`src/rtl/bus_dest_bank.sv`:
```
// Destination side of the datapath bus: every bus-loadable register plus Z, PC and InPort.
// Loads take effect one edge after their enable; no handshake, enables are always accepted.
module bus_dest_bank #(
    parameter int                 DATA_W   = 32,
    parameter int                 ADDR_W   = 9,
    parameter logic [DATA_W-1:0]  PC_RESET = '0
) (
    input  logic                   clock,
    input  logic                   clear,
    input  logic [DATA_W-1:0]      BusMuxOut,
    input  logic [15:0]            Rin,
    input  logic                   HIin,
    input  logic                   LOin,
    input  logic                   Yin,
    input  logic                   MARin,
    input  logic                   MDRin,
    input  logic                   PCin,
    input  logic                   IncPC,
    input  logic                   Read,
    input  logic [DATA_W-1:0]      Mdatain,
    input  logic                   Zin,
    input  logic [2*DATA_W-1:0]    ALUresult,
    input  logic                   InStrobe,
    input  logic [DATA_W-1:0]      InData,
    input  logic                   BAout,
    output logic [16*DATA_W-1:0]   BusMuxInR,
    output logic [DATA_W-1:0]      BusMuxInHI,
    output logic [DATA_W-1:0]      BusMuxInLO,
    output logic [DATA_W-1:0]      BusMuxInY,
    output logic [DATA_W-1:0]      BusMuxInPC,
    output logic [DATA_W-1:0]      BusMuxInMDR,
    output logic [DATA_W-1:0]      BusMuxInInPort,
    output logic [DATA_W-1:0]      BusMuxInZhigh,
    output logic [DATA_W-1:0]      BusMuxInZlow,
    output logic [ADDR_W-1:0]      MARaddr,
    output logic                   ctl_err
);

    logic [15:0][DATA_W-1:0] r_r;
    logic [DATA_W-1:0]       r_hi, r_lo, r_y, r_pc, r_mar, r_mdr, r_inport;
    logic [DATA_W-1:0]       r_zhigh, r_zlow;
    logic                    r_ctl_err;
    logic [DATA_W-1:0]       w_r0_src;

    always_ff @(posedge clock) begin
        if (!clear) begin
            r_r       <= '0;
            r_hi      <= '0;
            r_lo      <= '0;
            r_y       <= '0;
            r_pc      <= PC_RESET;
            r_mar     <= '0;
            r_mdr     <= '0;
            r_inport  <= '0;
            r_zhigh   <= '0;
            r_zlow    <= '0;
            r_ctl_err <= 1'b0;
        end else begin
            for (int i = 0; i < 16; i++) begin
                if (Rin[i]) r_r[i] <= BusMuxOut;
            end
            if (HIin)  r_hi  <= BusMuxOut;
            if (LOin)  r_lo  <= BusMuxOut;
            if (Yin)   r_y   <= BusMuxOut;
            if (MARin) r_mar <= BusMuxOut;
            if (MDRin) r_mdr <= Read ? Mdatain : BusMuxOut;
            // PCin has priority; a simultaneous IncPC is a control fault flagged below
            if (PCin)       r_pc <= BusMuxOut;
            else if (IncPC) r_pc <= r_pc + DATA_W'(1);
            if (Zin) begin
                r_zhigh <= ALUresult[2*DATA_W-1:DATA_W];
                r_zlow  <= ALUresult[DATA_W-1:0];
            end
            if (InStrobe) r_inport <= InData;
            r_ctl_err <= r_ctl_err | (PCin & IncPC) | (MDRin & Read & Zin);
        end
    end

    // Base-address mode reads R0 as zero without disturbing its contents
    assign w_r0_src = BAout ? '0 : r_r[0];

    assign BusMuxInR      = {r_r[15:1], w_r0_src};
    assign BusMuxInHI     = r_hi;
    assign BusMuxInLO     = r_lo;
    assign BusMuxInY      = r_y;
    assign BusMuxInPC     = r_pc;
    assign BusMuxInMDR    = r_mdr;
    assign BusMuxInInPort = r_inport;
    assign BusMuxInZhigh  = r_zhigh;
    assign BusMuxInZlow   = r_zlow;
    assign MARaddr        = r_mar[ADDR_W-1:0];
    assign ctl_err        = r_ctl_err;

endmodule

```
`config.mk`:
```
export PLATFORM = asap7
export DESIGN_NAME = bus_dest_bank
export DESIGN_NICKNAME = d
export VERILOG_FILES = /design/src/rtl/bus_dest_bank.sv
export SDC_FILE = /design/constraint.sdc
export NUM_CORES = 2
export LEC_CHECK = 0
export BUFFER_PORTS_ARGS = -buffer_cell BUFx4_ASAP7_75t_R
export CAP_MARGIN = 20
export CELL_PAD_IN_SITES_DETAIL_PLACEMENT = 1
export CELL_PAD_IN_SITES_GLOBAL_PLACEMENT = 1
export CORE_ASPECT_RATIO = 0.8
export CORE_MARGIN = 1.5
export CORE_UTILIZATION = 35
export CORNER = BC
export CTS_CLUSTER_SIZE = 12
export DETAILED_ROUTE_END_ITERATION = 12
export PLACE_DENSITY_LB_ADDON = 0.08
export SLEW_MARGIN = 20
export SYNTH_ARGS = -nofsm -noshare
export SYNTH_HDL_FRONTEND = slang
export SYNTH_SLANG_ARGS = --single-unit
```
`constraint.sdc`:
```
# times in ps, capacitances in fF
create_clock -name clock -period 180 [get_ports clock]
set_clock_uncertainty 5 [all_clocks]
set_input_delay 18 -clock clock [delete_from_list [all_inputs] [get_ports clock]]
set_output_delay 18 -clock clock [all_outputs]
set_load 2 [all_outputs]
```
# Yosys cells after proc, flatten, opt, wreduce, memory -nomap -nowiden
# Index checks and enable logic that the tools add are counted.
dict set report word_totals {
  in_bits 189
  register_bits 778
  word_cells 37
  out_inout_bits 778
}
dict set report op_classes {
  n_reduce_logical 1
  n_bitwise 5
  n_addsub 1
  mux 4
}
# cell n
set op_table {}
lappend op_table {{two-way mux 32 bit} 4}
lappend op_table {{adder 32 x 1 -> 32 bit (second input constant)} 1}
lappend op_table {{bitwise AND 1 bit} 3}
lappend op_table {{bitwise OR 1 bit} 2}
lappend op_table {{nonzero test 2 bit} 1}

# Depth between registers and ports, before layout
dict set report depth {
  word_depth 3
  depth_mapped 6
}

# Worst setup path after synthesis
# No wires, ideal clock.
dict set report synth_path {
  kind {reg2reg}
  from {reg r_pc[3], in the netlist BusMuxInPC[3]}
  to {reg r_pc[30], in the netlist BusMuxInPC[30]}
  t_arrival_ps 177.0
  setup_ps 15.1
  path_slack_ps -17.1
  stages_incl_launch_ff 6
  synth_period_minus_slack_ps 197.1
  cell_sequence {DFFHQNx1 -> OR5x1 -> BUFx3 -> OR4x1 -> NOR3x1 -> AO211x2}
}
dict set report synth_via {
  elab_chain_cells 3
}
# element line_no
set synth_rtl {}
lappend synth_rtl {{start, declared} 40} ;# logic [DATA_W-1:0] r_hi, r_lo, r_y, r_pc, r_mar, r_mdr, r_inport;
lappend synth_rtl {{start signal, assigned} 68} ;# if (PCin) r_pc <= BusMuxOut;
lappend synth_rtl {{start signal, assigned} 69} ;# else if (IncPC) r_pc <= r_pc + DATA_W'(1);
lappend synth_rtl {{adder 32 x 1 -> 32 bit} 69}
lappend synth_rtl {{two-way mux 32 bit} 69}
lappend synth_rtl {{two-way mux 32 bit} 68}
# No other way between the ends. The select of a mux whose other input is x is not followed.
# A chain may end at the register's enable or synchronous reset.

# Worst setup path in the final report
dict set report layout_path {
  from {reg r_pc[4], in the netlist BusMuxInPC[4]}
  to {reg r_pc[31], in the netlist BusMuxInPC[31]}
}
# Same word-level chain as after synthesis.

==> flow_metrics.env <==
export IMPL_die_area_mm2=0.00170
export IMPL_htree_levels=3
export IMPL_syn_inst=4304
export IMPL_avgSynthCellArea_um2=0.118
export IMPL_drtIter0Drc=908
export IMPL_grt_overflow_total=0
export IMPL_reg2reg_slack_ps=-16
export IMPL_ir_worst_vdd_v=0.0136
export IMPL_ys_seq_area_share_pct=44.5
export IMPL_reg2reg_from="BusMuxInPC[4]$_SDFFE_PN0P_"
export IMPL_yosysTopAreaCell="DFFHQNx1"
export IMPL_end_kind="register"
export IMPL_violations="negative setup slack"
export IMPL_synth_cell_types=30
export IMPL_dp_hpwl_um=13800
export IMPL_reg2reg_depth=5
export IMPL_hold_path_class="primary input to register"
export IMPL_pwr_share_clk_pct=43.4
export IMPL_cts_sinks=778
export IMPL_drt_pre_antenna_iters=4
export IMPL_gp_congestion=0.586
export IMPL_worstHoldEndpoint="BusMuxInMDR[28]$_SDFFE_PN0P_"
export IMPL_power_uw=19200
export IMPL_min_path_cells=6
export IMPL_drive_above_1_share_pct=52.9
export IMPL_numCtsBuffers=74
export IMPL_diodes=0
export IMPL_syn_num_nets=4493
export IMPL_via_count=41500
export IMPL_synthesis_area_um2=510
export IMPL_ys_warn_count=1
export IMPL_rows=125
export IMPL_cts_tree="built"
export IMPL_period_share_pct=109
export IMPL_async_reset_ff_share_pct=0
export IMPL_grt_pass1_wl_um=26700
export IMPL_switching_share_pct=24.0
export IMPL_cpMaxStageDelayCell="OR5x1"
export IMPL_max_slew_margin_pct=47.2
export IMPL_path_max_fanout=6
export IMPL_clk_path_buf_depth=3
export IMPL_yosys_register_bits=778
export IMPL_portBuffers=966
export IMPL_synth_commonest_cells="INVx1, BUFx2, DFFHQNx1, OA211x2, NAND2x1"
export IMPL_power_frac_comb_pct=19.3
export IMPL_fin_setup_tns_ps=-228
export IMPL_synth_ff_type="DFFHQNx1"
export IMPL_switchingPower_uw=4600
export IMPL_hold_viol_final=0
export IMPL_synth_top_area_share_pct=44.5
export IMPL_run_status="complete, but fails checks"
export IMPL_hp_start="BusMuxOut[28]"
export IMPL_power_density_mw_per_mm2=28200
export IMPL_finalCoreUtilization_pct=47.3
export IMPL_wirelength_um=19500
export IMPL_fin_crit_ps=196
export IMPL_area_growth_pct=33.5
export IMPL_p_seq_share_pct=37.2
export IMPL_slew_violations=0
export IMPL_initial_core_util_pct=35.4
export IMPL_rsz0062_at_grt="yes"
export IMPL_max_stage_delay_ps=49
export IMPL_cts_root_buf="BUFx16f"
export IMPL_pin_count=967
export IMPL_setup_violations_final=28
export IMPL_synthTopCellsByArea="DFFHQNx1, OA211x2, NAND2x1"
export IMPL_critPathKind="register to register"
export IMPL_setup_slack_ps=-15.8
export IMPL_grt_pass1_vias=38100
export IMPL_die_height_um=37.1
export IMPL_synth_most_common_cell="INVx1"
export IMPL_worstPathCellList="OR5x1 > OR4x2 > BUFx6f > OA31x2 > AO211x2"
export IMPL_internal_power_uw=14600
export IMPL_cp_arrival_ps=258
export IMPL_postRouteAntennaNets=0
export IMPL_power_leakage_uw=0.446
export IMPL_worst_slew_pin_slew_ps=169
export IMPL_grt_max_degree=76
export IMPL_max_freq_mhz=5110
export IMPL_core_area_mm2=0.00144
export IMPL_nets=5744
export IMPL_rr_endpoint="BusMuxInPC[31]$_SDFFE_PN0P_"
export IMPL_worstPathRequired_ps=243
export IMPL_wl_per_cell_um=3.32
export IMPL_die_width_um=45.7
export IMPL_vias_per_cell=7.06
export IMPL_maxCapViolations=0
export IMPL_clk_latency_ps=76
export IMPL_cp_start_kind="register"
export IMPL_clkTransAtPathRegs_ps=12
export IMPL_grt_usage_pct=13.3
export IMPL_drc=0
-- cell usage in the layout, fill, tap and decap left out, types with 6 or more instances in the layout --
master and n:
AND3x1 7, AO21x1 10, NOR2x1 40, BUFx3 205
DFFHQNx1 777, INVx3 16, AND2x2 13, BUFx2 724
INVx2 21, OR4x1 18, BUFx4 893, OR5x1 6
INVx1 904, BUFx4f 30, BUFx16f 9, OA211x2 778
NAND2x1 757, AO32x1 19, BUFx6f 146, OAI21x1 25
AND4x1 7, OR3x1 36, BUFx24 71, AO31x2 6
-- cell type report --
| class | instances | area, um2 |
|---|---|---|
| well taps | 313 | 9.13 |
| fillers | 9663 | 759 |
| clock buffers | 81 | 33.7 |
| clock inverters | 1 | 0.146 |
| inverters | 942 | 42.0 |
| multi-input cells | 1761 | 182 |
| repair buffers | 1998 | 187 |
| flip-flops and latches | 778 | 227 |
-- through the flow --
step / cells / setup slack [ps] / hold WS, ps / instance area, um2
floorplan: 4304 / -14.9 / 18.2 / 510
global placement: 5010 / -15.6 / 40.6 / 585
detailed placement: 5010 / -13.2 / 40.2 / 585
CTS: 5866 / -17.1 / 0.115 / 680
global route: 5874 / -18.4 / 7.80 / 681
finish: 5874 / -15.8 / 12.6 / 681
-- metal layers --
metal  vias up  wire [um]  global-route usage [%]
M1       15500          -                       -
M2       22800       6830                    26.1
M3        2351       9610                    28.3
M4         880       1600                    5.02
M5           2       1430                    5.59
M6           0          0                       0
M7           -          0                       0
-- flip-flops by register name, summed over array words and instances (netlist names), 32 cells and up --
name            flops
r_r                32
BusMuxInZhigh      32
BusMuxInLO         32
BusMuxInY          32
BusMuxInPC         32
BusMuxInR         480
BusMuxInMDR        32
BusMuxInInPort     32
BusMuxInZlow       32
BusMuxInHI         32
-- cell families after synthesis --
| kind of cell | synth area share [%] |
|---|---|
| flip-flops | 44.5 |
| AND/OR/NAND/NOR | 15.7 |
| AO/OA/AOI/OAI | 19.8 |
| XOR/XNOR | 0.0944 |
| buffers and inverters | 19.9 |
-- power groups by stage --
stage               clock network, uW  logic, uW  registers [uW]
finish                           8340       3710            7140
global route                     8610       3870            7150
CTS                              8380       3720            7150
detailed placement                  0       3270            7300
global placement                    0       3270            7300
floorplan                           0       2120            7300
-- what timing repair did --
action | 4_1_cts | 5_1_grt
hold buffers | 723 | 0
pin swaps | 33 | 14
setup buffers | 50 | 8
hold endpoints to repair | 743 | 0
cloned | 1 | 0
resized for setup | 177 | 8
endpoints found under the setup margin | 97 | 62
-- worst max-delay path by stage --
stage	slack (ps)	startpoint	endpoint	depth (start not counted)
2_1_floorplan	-15	BusMuxInPC[3]$_SDFFE_PN0P_	BusMuxInPC[30]$_SDFFE_PN0P_	5
3_3_place_gp	-16	BusMuxInPC[4]$_SDFFE_PN0P_	BusMuxInPC[9]$_SDFFE_PN0P_	5
3_5_place_dp	-13	BusMuxInPC[4]$_SDFFE_PN0P_	BusMuxInPC[13]$_SDFFE_PN0P_	5
4_1_cts	-17	BusMuxInPC[8]$_SDFFE_PN0P_	BusMuxInPC[8]	4
5_1_grt	-18	BusMuxInPC[4]$_SDFFE_PN0P_	BusMuxInPC[31]$_SDFFE_PN0P_	5
6_report	-16	BusMuxInPC[4]$_SDFFE_PN0P_	BusMuxInPC[31]$_SDFFE_PN0P_	5
-- worst max-delay path, delay by kind of cell, from the launching register on --
kind	cells	cell delay, ps
and+or+nand+nor	2	93
DFF	1	39
AOI/OAI and AO/OA	2	32
buffers and inverters	1	17
No activity file was read; power rests on OpenSTA's default activity.
